File: src/rtl/fifo_stream_reader.sv
`default_nettype none
// ============================================================================
// Module   : fifo_stream_reader
// Purpose  : Drains a show-ahead FIFO (empty/pop/data) and presents its
//            entries as a valid/ready stream. A two-entry registered output
//            stage (head + skid) keeps downstream ready_i out of the pop
//            path. An optional beat counter flags every BURST_LEN-th
//            accepted beat with last_o.
// Options  : FIFO_STREAM_READER_LAST_EN - when defined, the beat counter
//            and last_o generation are built; otherwise last_o is tied low.
// Ports    : clk_i        in   clock, rising-edge
//            rst_ni       in   asynchronous active-low reset
//            flush_i      in   synchronous clear of output stage + counter
//            fifo_empty_i in   FIFO empty flag
//            fifo_data_i  in   FIFO head entry (valid when !fifo_empty_i)
//            fifo_pop_o   out  pop the FIFO head this cycle
//            valid_o      out  stream valid
//            ready_i      in   stream ready
//            data_o       out  stream payload
//            last_o       out  final beat of the current burst
// Revision : 1.0 - initial release
// ============================================================================
module fifo_stream_reader #(
  parameter int unsigned BURST_LEN = 4,
  parameter type         dtype     = logic [31:0],
  parameter int unsigned CNT_WIDTH = (BURST_LEN > 1) ? $clog2(BURST_LEN) : 1
) (
  input  logic clk_i,
  input  logic rst_ni,
  input  logic flush_i,
  input  logic fifo_empty_i,
  input  dtype fifo_data_i,
  output logic fifo_pop_o,
  output logic valid_o,
  input  logic ready_i,
  output dtype data_o,
  output logic last_o
);

  // Occupancy of the output stage; the encoding doubles as the entry count.
  typedef enum logic [1:0] {
    S_EMPTY = 2'd0,
    S_ONE   = 2'd1,
    S_FULL  = 2'd2
  } state_t;

  state_t state_q, state_d;
  dtype   head_q, head_d;
  dtype   skid_q, skid_d;

  logic   pop;
  logic   fire;

  // Pop depends only on registered occupancy, the FIFO flag and flush; ready_i
  // is deliberately absent so no combinational path runs back into the FIFO.
  assign pop        = !fifo_empty_i && (state_q != S_FULL) && !flush_i;
  assign fifo_pop_o = pop;

  assign valid_o = (state_q != S_EMPTY);
  assign data_o  = head_q;
  assign fire    = valid_o && ready_i;

  always_comb begin
    state_d = state_q;
    head_d  = head_q;
    skid_d  = skid_q;
    if (flush_i) begin
      // Buffered entries are simply abandoned; payload registers keep their
      // stale contents, which are invisible while valid_o is low.
      state_d = S_EMPTY;
    end else begin
      case (state_q)
        S_EMPTY: begin
          if (pop) begin
            head_d  = fifo_data_i;
            state_d = S_ONE;
          end
        end
        S_ONE: begin
          if (pop && fire) begin
            // Steady-state streaming: replace the departing head in place.
            head_d = fifo_data_i;
          end else if (pop) begin
            skid_d  = fifo_data_i;
            state_d = S_FULL;
          end else if (fire) begin
            state_d = S_EMPTY;
          end
        end
        S_FULL: begin
          // No pop can happen here, so only a departure changes anything.
          if (fire) begin
            head_d  = skid_q;
            state_d = S_ONE;
          end
        end
        default: begin
          state_d = S_EMPTY;
        end
      endcase
    end
  end

  always_ff @(posedge clk_i or negedge rst_ni) begin
    if (!rst_ni) begin
      state_q <= S_EMPTY;
      head_q  <= '0;
      skid_q  <= '0;
    end else begin
      state_q <= state_d;
      head_q  <= head_d;
      skid_q  <= skid_d;
    end
  end

`ifdef FIFO_STREAM_READER_LAST_EN
  localparam logic [CNT_WIDTH-1:0] CNT_MAX = CNT_WIDTH'(BURST_LEN - 1);

  logic [CNT_WIDTH-1:0] cnt_q, cnt_d;

  // Counts accepted beats within the burst. A beat accepted during a flush
  // still reaches downstream but does not advance the burst position.
  always_comb begin
    cnt_d = cnt_q;
    if (flush_i) begin
      cnt_d = '0;
    end else if (fire) begin
      cnt_d = (cnt_q == CNT_MAX) ? '0 : cnt_q + CNT_WIDTH'(1);
    end
  end

  always_ff @(posedge clk_i or negedge rst_ni) begin
    if (!rst_ni) begin
      cnt_q <= '0;
    end else begin
      cnt_q <= cnt_d;
    end
  end

  assign last_o = valid_o && (cnt_q == CNT_MAX);
`else
  // Burst tracking disabled: the sizing parameters are kept for interface
  // compatibility and only folded into a sink here.
  logic [CNT_WIDTH-1:0] unused_cnt_max;
  assign unused_cnt_max = CNT_WIDTH'(BURST_LEN - 1);

  assign last_o = 1'b0;
`endif

endmodule
`default_nettype wire

File: config.mk
export PLATFORM = asap7
export DESIGN_NAME = fifo_stream_reader
export DESIGN_NICKNAME = d
export VERILOG_FILES = /design/src/rtl/fifo_stream_reader.sv
export SDC_FILE = /design/constraint.sdc
export NUM_CORES = 1
export LEC_CHECK = 0
export BUFFER_PORTS_ARGS = -buffer_cell BUFx4_ASAP7_75t_R
export CORE_UTILIZATION = 55
export CORNER = WC
export DETAILED_ROUTE_END_ITERATION = 12
export HOLD_SLACK_MARGIN = 5.0
export PLACE_DENSITY_LB_ADDON = 0.12
export SKIP_LAST_GASP = 1
export SLEW_MARGIN = 20
export SYNTH_ARGS = -nofsm -noshare
export SYNTH_HDL_FRONTEND = slang
export SYNTH_SLANG_ARGS = --single-unit
File: constraint.sdc
# times in ps, capacitances in fF
create_clock -name clk_i -period 430 [get_ports clk_i]
set_input_delay 21.5 -clock clk_i [delete_from_list [all_inputs] [get_ports clk_i]]
set_output_delay 21.5 -clock clk_i [all_outputs]
set_load 3 [all_outputs]
==> flow_summary.ini, run 1 <==
[run_status]
status = finished clean

[cells_and_area]
layout.cells.non_filler = 656
fin_util = 0.7604
antenna_cells = 0
layout-drive-gt1-share = 0.4232
area_growth_pct = 33.60
fin_area_um2 = 69.46
nets = 619

[sta]
fin_crit_ps = 409.7
fmax_mhz = 2441
grt_setup_unrepaired = false
slew_headroom = 0.5532
slew_violations = 0
worst_pin_slew_ps = 143.0
finalSetupViolCount = 0
finalCritPeriodShare = 0.9529
hold_viol_final = 0
skew_ps = 8.873
fin_tns_setup_ps = 0

[power_and_ir_drop]
pwr-share-seq = 0.465
cellPowerDensity_mw_per_mm2 = 6127
peakVddDrop_mv = 2.065
power_switching_w = 0.0001326
pwr-share-comb = 0.323
swShare = 0.3115
power_frac_clock = 0.212
p_leak_nw = 697.1
intPower_w = 0.0002923

[logic_synthesis]
synth_comb_area_leader = compound AO/OA/AOI/OAI gates
synth_compound_area_frac = 0.2703
synth_fa_ha_area_frac = 0
netlist_top_cells_area = DFFASRHQNx1 48%, AOI21x1 7.4%, OA211x2 7.2%, OA21x2 6.7%, NAND2x1 5.9%
yosys_warnings = 1
syn_area_per_cell_um2 = 0.1390
synth-seq-area-share = 0.4812
synth_seq_cells = 66
postSynthCellCount = 374
ys.flop_type = DFFASRHQNx1
synth_top_area_frac = 0.4812
ys_async_sr_fraction = 1.000
synth-simple-area-share = 0.1262
yosysTopAreaCell = DFFASRHQNx1
yosysMostFrequentCell = INVx1
synth_area_um2 = 51.99
netlist_top_cells_count = 67 x INVx1, 66 x DFFASRHQNx1, 35 x NAND2x1
synth_cell_type_count = 19
synth_xor_area_frac = 0

[setup_path]
critical_path_required_ps = 409
crit_arrival_ps = 388
path_class = reg -> out
cp-end-kind = primary output
worst-path-max-fanout = 18
cp_slowest_cell = DFFASRHQNx1
max_stage_delay_ps = 105
crit_family = buffers and inverters
crit_buf_inv = 3
crit_path_cell_trace = INVx3 -> NAND2x1 -> BUFx4f -> AND3x1 -> BUFx4
start_kind = flop

[clock_network]
cts_tree = built
htreeDepth = 3
clock_path_buffers = 2
clock_latency_ps = 95
path_clk_slew_ps = 51
cts-root-buf = BUFx2
cts_buffers = 9
cts_sinks = 66

[flow_run]
cap_violations = 0

[global_routing]
grt_usage = 0.1011
grt_max_degree = 67
grt_pass1_wl_mm = 1.806
grt_pass1_vias = 3907
grt-ovfl-total = 0

[floorplanning]
die_w_um = 11.72
dieArea_um2 = 137.4
die_h_um = 11.72
core_area_um2 = 91.34
fp-row-count = 35
io_pins = 72
start_util = 0.5692

[placed_design]
port_buffers = 70
place_hpwl_um = 718.6
place_inst = 568
dpl_cell_area_um2 = 62.53
place.gp.congestion = 0.5191

[route]
first_pass_iters = 4
viasPerCell = 6.331
wl_m2_um = 366
drt-total-wl_mm = 1.081
vias = 4153
m3_length_um = 533
drcViolationCount = 0
wl_per_cell_um = 1.648
drt_iter0_markers = 93
ant_nets = 0
wl_m4_um = 130

[hold_path]
hold_class = in -> async
==> power groups by stage <==
stage	Clock (W)	Combinational (W)	Sequential, W
after floorplan	0	0.0000896	0.000198
after global placement	0	0.000126	0.000201
after detailed placement	0	0.000128	0.000202
after CTS	0.0000905	0.000137	0.000198
after global routing	0.0000949	0.000144	0.000200
final	0.0000903	0.000137	0.000198
==> final timing paths <==
check	start	depth (start not counted)	slack, ps	endpoint
max	state_q[1]$_DFFE_PN0P_	5	20	fifo_pop_o
min	rst_ni	4	7	skid_q[26]$_DFFE_PN0P_
max reg2reg	state_q[0]$_DFFE_PN0P_	6	22	skid_q[5]$_DFFE_PN0P_
min reg2reg	data_o[24]$_DFFE_PN0P_	1	82	data_o[24]$_DFFE_PN0P_
max in group asynchronous	rst_ni	4	361	data_o[30]$_DFFE_PN0P_
min in group clk_i	fifo_empty_i	5	15	state_q[1]$_DFFE_PN0P_
==> metal layers <==
metal  track usage  part of all wire
M7               0                 0
M6               0                 0
M5         0.03713             0.047
M4         0.03145              0.12
M3          0.2027              0.49
M2          0.2255              0.34
==> through the flow <==
step / setup WS [ps] / hold WS [ps] / power [W]
3_5_place_dp: 19.60 / 74.83 / 0.0003300
5_1_grt: 1.577 / 8.858 / 0.0004393
3_3_place_gp: 33.42 / 74.64 / 0.0003278
6_report: 20.25 / 7.161 / 0.0004256
2_1_floorplan: 59.18 / -6.748 / 0.0002878
4_1_cts: 6.458 / 9.487 / 0.0004257
==> layout make-up <==
type / count / area (µm²)
clock inverters: 1 / 0.07290
repair buffers: 162 / 14.39
tie cells: 67 / 2.931
clock buffers: 14 / 1.385
well taps: 70 / 2.041
fillers: 489 / 21.88
multi-input cells: 208 / 20.62
flip-flops and latches: 66 / 25.02
inverters: 68 / 3.003
==> sequential cells by signal, indices dropped and copies added, names as in the netlist <==
name,count
skid_q,32
data_o,32
state_q,2
==> repair_timing <==
action / in CTS / in global routing
endpoints found under the setup margin: 1 / 1
hold buffers: 71 / 0
endpoints found under the hold margin: 100 / 0
setup buffers: 1 / 1
==> worst register-to-register path, stage delays in order, from the launching register on <==
cell,delay [ps]
DFFASRHQNx1,112
BUFx3,42
OR3x1,47
OR2x2,60
BUFx3,60
NAND2x1,27
OA21x2,35
==> kinds of logic after synthesis <==
logic type | after synthesis
AOI/OAI and AO/OA | 133
other | 2
DFF | 66
buffers and inverters | 98
and+or+nand+nor | 75
==> cells in the final DEF (no fill, tap or decap) <==
master        n
OA21x2       34
AOI21x1      33
OA211x2      32
OR3x1         2
NAND2x1      35
AO21x1       33
AND2x2        2
DFFASRHQNx1  66
BUFx6f        5
BUFx2        94
BUFx10        2
BUFx3         2
BUFx8         2
TIELOx1       1
AND3x1       34
BUFx4f        1
BUFx4        70
OAI21x1       1
TIEHIx1      66
OR2x2         2
INVx3         2
INVx1        67
No activity file was read; power rests on OpenSTA's default activity.
==> run 2: changes to the inputs <==
- MAX_ROUTING_LAYER: unset -> M5
==> flow_summary.ini, run 2 (same netlist as run 1, synthesis figures left out) <==
[power_and_ir_drop]
peakVddDrop_mv = 2.225
p_leak_nw = 700.4
cellPowerDensity_mw_per_mm2 = 6154

[floorplanning]
dieArea_um2 = 137.4
die_h_um = 11.72
die_w_um = 11.72
fp-row-count = 35
start_util = 0.5692
core_area_um2 = 91.34
io_pins = 72

[global_routing]
grt_usage = 0.1334
grt_pass1_wl_mm = 1.815
grt-ovfl-total = 0
grt_pass1_vias = 3961
grt_max_degree = 67

[cells_and_area]
final_cell_mix = 95 x BUFx2, 70 x BUFx4, 67 x INVx1, 66 x DFFASRHQNx1, 66 x TIEHIx1
nets = 620
layout_commonest_cell = BUFx2
layout-drive-gt1-share = 0.4242
fin_util = 0.7622
antenna_cells = 0
area_growth_pct = 33.90
fillerInstances = 478

[placed_design]
place_hpwl_um = 724.6
pre_cts_ws_ps = 21.01
place.gp.congestion = 0.5555
port_buffers = 70

[clock_network]
cts-root-buf = BUFx2
htreeDepth = 3
clock_path_buffers = 2
clock_latency_ps = 94
cts_sinks = 66
cts_buffers = 9
path_clk_slew_ps = 47
cts_tree = built

[sta]
fmax_mhz = 2427
fin_ws_ps = 17.88
hold_viol_final = 0
worst_pin_slew_ps = 151.5
finalCritPeriodShare = 0.9584
finalSetupViolCount = 0
slew_violations = 0
skew_ps = 8.555
slew_headroom = 0.5266
fin_crit_ps = 412.1

[setup_path]
max_stage_delay_ps = 122
worst-path-max-fanout = 18
r2r-end = data_o[7]$_DFFE_PN0P_
reg2regPathDepth = 6
crit_path_cell_trace = NAND2x1 -> BUFx6f -> AND3x1 -> BUFx4
r2r_start = state_q[1]$_DFFE_PN0P_
crit_family = flip-flops
critical_path_required_ps = 409
crit_arrival_ps = 391
cp-end-kind = primary output
cp-startpoint = state_q[0]$_DFFE_PN0P_
crit_end = fifo_pop_o
start_kind = flop
cp_slowest_cell = DFFASRHQNx1
crit_buf_inv = 2
path_class = reg -> out
path_depth = 4
r2r_slack_ps = 24

[route]
drt-total-wl_mm = 1.103
ant_nets = 0
vias = 4118
m3_length_um = 559
wl_m4_um = 119
drt_iter0_markers = 88
wl_m2_um = 382
first_pass_iters = 4
drcViolationCount = 0
viasPerCell = 6.268
wl_per_cell_um = 1.679

[hold_path]
hold_class = in -> reg

[run_status]
status = finished clean

[flow_run]
cap_violations = 0
## run 2: cell count changes in the layout (fill, tap and decap cells not counted)
cell	change
BUFx10	-1
BUFx8	+2
BUFx3	-1
BUFx2	+1
BUFx6f	+1
BUFx4f	-1
## run 2: area by class of cell
type,instances,area [µm²],area share
sequential,66,25.02,0.3594
clock inverter,1,0.07290,0.001047
tie,67,2.931,0.04209
tap,70,2.041,0.02932
multi-input combinational,208,20.62,0.2961
clock buffer,14,1.458,0.02094
timing repair buffer,163,14.48,0.2080
inverter,68,3.003,0.04314
## run 2: worst min path at each step
stage / start / endpoint / slack (ps) / cells past startpoint
after floorplan: rst_ni / data_o[0]$_DFFE_PN0P_ / -7 / 0
after global placement: fifo_data_i[2] / skid_q[2]$_DFFE_PN0P_ / 75 / 2
after detailed placement: fifo_data_i[3] / skid_q[3]$_DFFE_PN0P_ / 75 / 2
after CTS: fifo_empty_i / state_q[1]$_DFFE_PN0P_ / 10 / 5
after global routing: fifo_data_i[3] / skid_q[3]$_DFFE_PN0P_ / 10 / 4
final: fifo_empty_i / state_q[1]$_DFFE_PN0P_ / 16 / 5
## run 2: report_power, final
part	internal (W)	leakage [nW]	total, W	switching (W)
sequential	0.000174	179	0.000198	0.0000234
combinational	0.0000759	497	0.000137	0.0000609
clock	0.0000448	24.6	0.0000930	0.0000482
## run 2: layer usage
metal,part of all wire,vias up,global-route usage
M7,0,-,-
M6,0,0,-
M5,0.037,0,0.03165
M4,0.11,53,0.03175
M3,0.51,310,0.2079
M2,0.35,2179,0.2297
M1,-,1576,-
## run 2: repair_timing
action                     in CTS  in global routing
pin swaps                       0                  0
hold endpoints to repair      100                  3
hold buffers                   71                  1
setup buffers                   1                  1
setup endpoints to repair       1                  1
## run 2: stage by stage
| step | setup TNS [ps] | area (µm²) | hold slack [ps] | power [W] | cells |
|---|---|---|---|---|---|
| 2_1_floorplan | 0 | 54.84 | -6.748 | 0.0002878 | 439 |
| 5_1_grt | -0.8668 | 69.62 | 9.858 | 0.0004426 | 657 |
| 3_3_place_gp | 0 | 62.53 | 74.65 | 0.0003278 | 568 |
| 6_report | 0 | 69.62 | 15.54 | 0.0004285 | 657 |
| 3_5_place_dp | 0 | 62.53 | 74.83 | 0.0003302 | 568 |
| 4_1_cts | 0 | 69.42 | 10.18 | 0.0004289 | 655 |
## run 2: worst reg2reg max path: stages, from the launching register on
cell	delay, ps
DFFASRHQNx1	106
BUFx2	44
AND2x2	30
OA21x2	58
OAI21x1	31
BUFx2	77
AOI21x1	31
==> run 3: changes to the inputs <==
- RECOVER_POWER: unset -> 25
- SKIP_CTS_REPAIR_TIMING: unset -> 1
==> flow_summary.ini, run 3 (same netlist as run 1, synthesis figures left out) <==
[setup_path]
reg2regPathDepth = 6
r2r_start = state_q[1]$_DFFE_PN0P_
max_stage_delay_ps = 122
r2r_slack_ps = 20
path_class = reg -> out
critical_path_required_ps = 409
crit_path_cell_trace = NAND2x1 -> BUFx6f -> AND3x1 -> BUFx4
worst-path-max-fanout = 18
crit_arrival_ps = 390
cp-end-kind = primary output
crit_buf_inv = 2
cp-startpoint = state_q[0]$_DFFE_PN0P_
cp_slowest_cell = DFFASRHQNx1
start_kind = flop
path_depth = 4
crit_end = fifo_pop_o
crit_family = flip-flops
r2r-end = data_o[7]$_DFFE_PN0P_

[clock_network]
cts_sinks = 66
cts-root-buf = BUFx2
cts_tree = built
cts_buffers = 9
path_clk_slew_ps = 47
clock_path_buffers = 2
clock_latency_ps = 95
htreeDepth = 3

[route]
drt-total-wl_mm = 1.113
highest_layer = M5
vias = 4119
ant_nets = 0
wl_per_cell_um = 1.697
first_pass_iters = 4
m3_length_um = 567
wl_m4_um = 119
drt_iter0_markers = 99
wl_m2_um = 378
viasPerCell = 6.279
drcViolationCount = 0

[power_and_ir_drop]
p_leak_nw = 697.1
cellPowerDensity_mw_per_mm2 = 6179
peakVddDrop_mv = 2.227

[sta]
finalSetupViolCount = 0
fin_crit_ps = 411.7
skew_ps = 8.311
worst_pin_slew_ps = 444.3
fin_ws_ps = 18.29
fmax_mhz = 2429
slew_violations = 67
hold_ws_ps = 13.57
slew_headroom = -0.3885
finalCritPeriodShare = 0.9575
hold_viol_final = 0

[placed_design]
place.gp.congestion = 0.5555
place_hpwl_um = 724.6
port_buffers = 70
pre_cts_ws_ps = 21.01

[floorplanning]
die_h_um = 11.72
dieArea_um2 = 137.4
core_area_um2 = 91.34
io_pins = 72
fp-row-count = 35
start_util = 0.5692
die_w_um = 11.72

[global_routing]
grt_pass1_wl_mm = 1.675
grt_pass1_vias = 3613
grt_usage = 0.1238
grt-ovfl-total = 0
grt_max_degree = 67

[run_status]
status = finished, violations left
violations = max-slew violations

[cells_and_area]
layout_commonest_cell = BUFx2
area_growth_pct = 33.57
fillerInstances = 485
antenna_cells = 0
layout-drive-gt1-share = 0.4232
fin_util = 0.7603
final_cell_mix = 95 x BUFx2, 70 x BUFx4, 67 x INVx1, 66 x DFFASRHQNx1, 66 x TIEHIx1
nets = 619

[flow_run]
cap_violations = 0

[hold_path]
hold_class = in -> reg
whs_path_depth = 5
run 3: worst min path at each step:
stage	from	to	slack, ps
2_1_floorplan	rst_ni	data_o[0]$_DFFE_PN0P_	-7
5_1_grt	fifo_data_i[2]	skid_q[2]$_DFFE_PN0P_	10
4_1_cts	fifo_data_i[11]	skid_q[11]$_DFFE_PN0P_	-38
3_3_place_gp	fifo_data_i[2]	skid_q[2]$_DFFE_PN0P_	75
6_report	fifo_empty_i	state_q[1]$_DFFE_PN0P_	14
3_5_place_dp	fifo_data_i[3]	skid_q[3]$_DFFE_PN0P_	75
run 3: worst reg2reg max path, delay by kind of cell (launching register included):
kind	cells	stage delay [ps]
DFF	1	113
AOI/OAI and AO/OA	3	129
and+or+nand+nor	1	33
buffers and inverters	2	130
run 3: area by class of cell:
class | count | area [µm²] | share of cell area
timing repair buffer | 162 | 14.30 | 0.2060
clock buffer | 14 | 1.458 | 0.02100
inverter | 68 | 3.003 | 0.04325
clock inverter | 1 | 0.07290 | 0.001050
tie | 67 | 2.931 | 0.04220
sequential | 66 | 25.02 | 0.3603
multi-input combinational | 208 | 20.62 | 0.2969
tap | 70 | 2.041 | 0.02939
run 3: power by group:
group	switching, W	total [W]	internal [W]
sequential	0.0000235	0.000199	0.000175
clock	0.0000486	0.0000934	0.0000448
combinational	0.0000611	0.000137	0.0000756
total	0.000133	0.000429	0.000295
run 3: per-layer routing:
layer,track usage,up-vias
M1,-,1574
M2,0.2170,2182
M3,0.1897,305
M4,0.02939,58
M5,0.02952,0
M6,-,0
M7,-,-
run 3: per-stage QoR:
| stage | cell area, µm² | cells | total power, W | setup TNS [ps] |
|---|---|---|---|---|
| floorplan | 54.84 | 439 | 0.0002878 | 0 |
| global placement | 62.53 | 568 | 0.0003278 | 0 |
| detailed placement | 62.53 | 568 | 0.0003302 | 0 |
| CTS | 64.06 | 583 | 0.0004203 | -7.406 |
| global route | 69.44 | 656 | 0.0004429 | -0.8140 |
| finish | 69.44 | 656 | 0.0004291 | 0 |
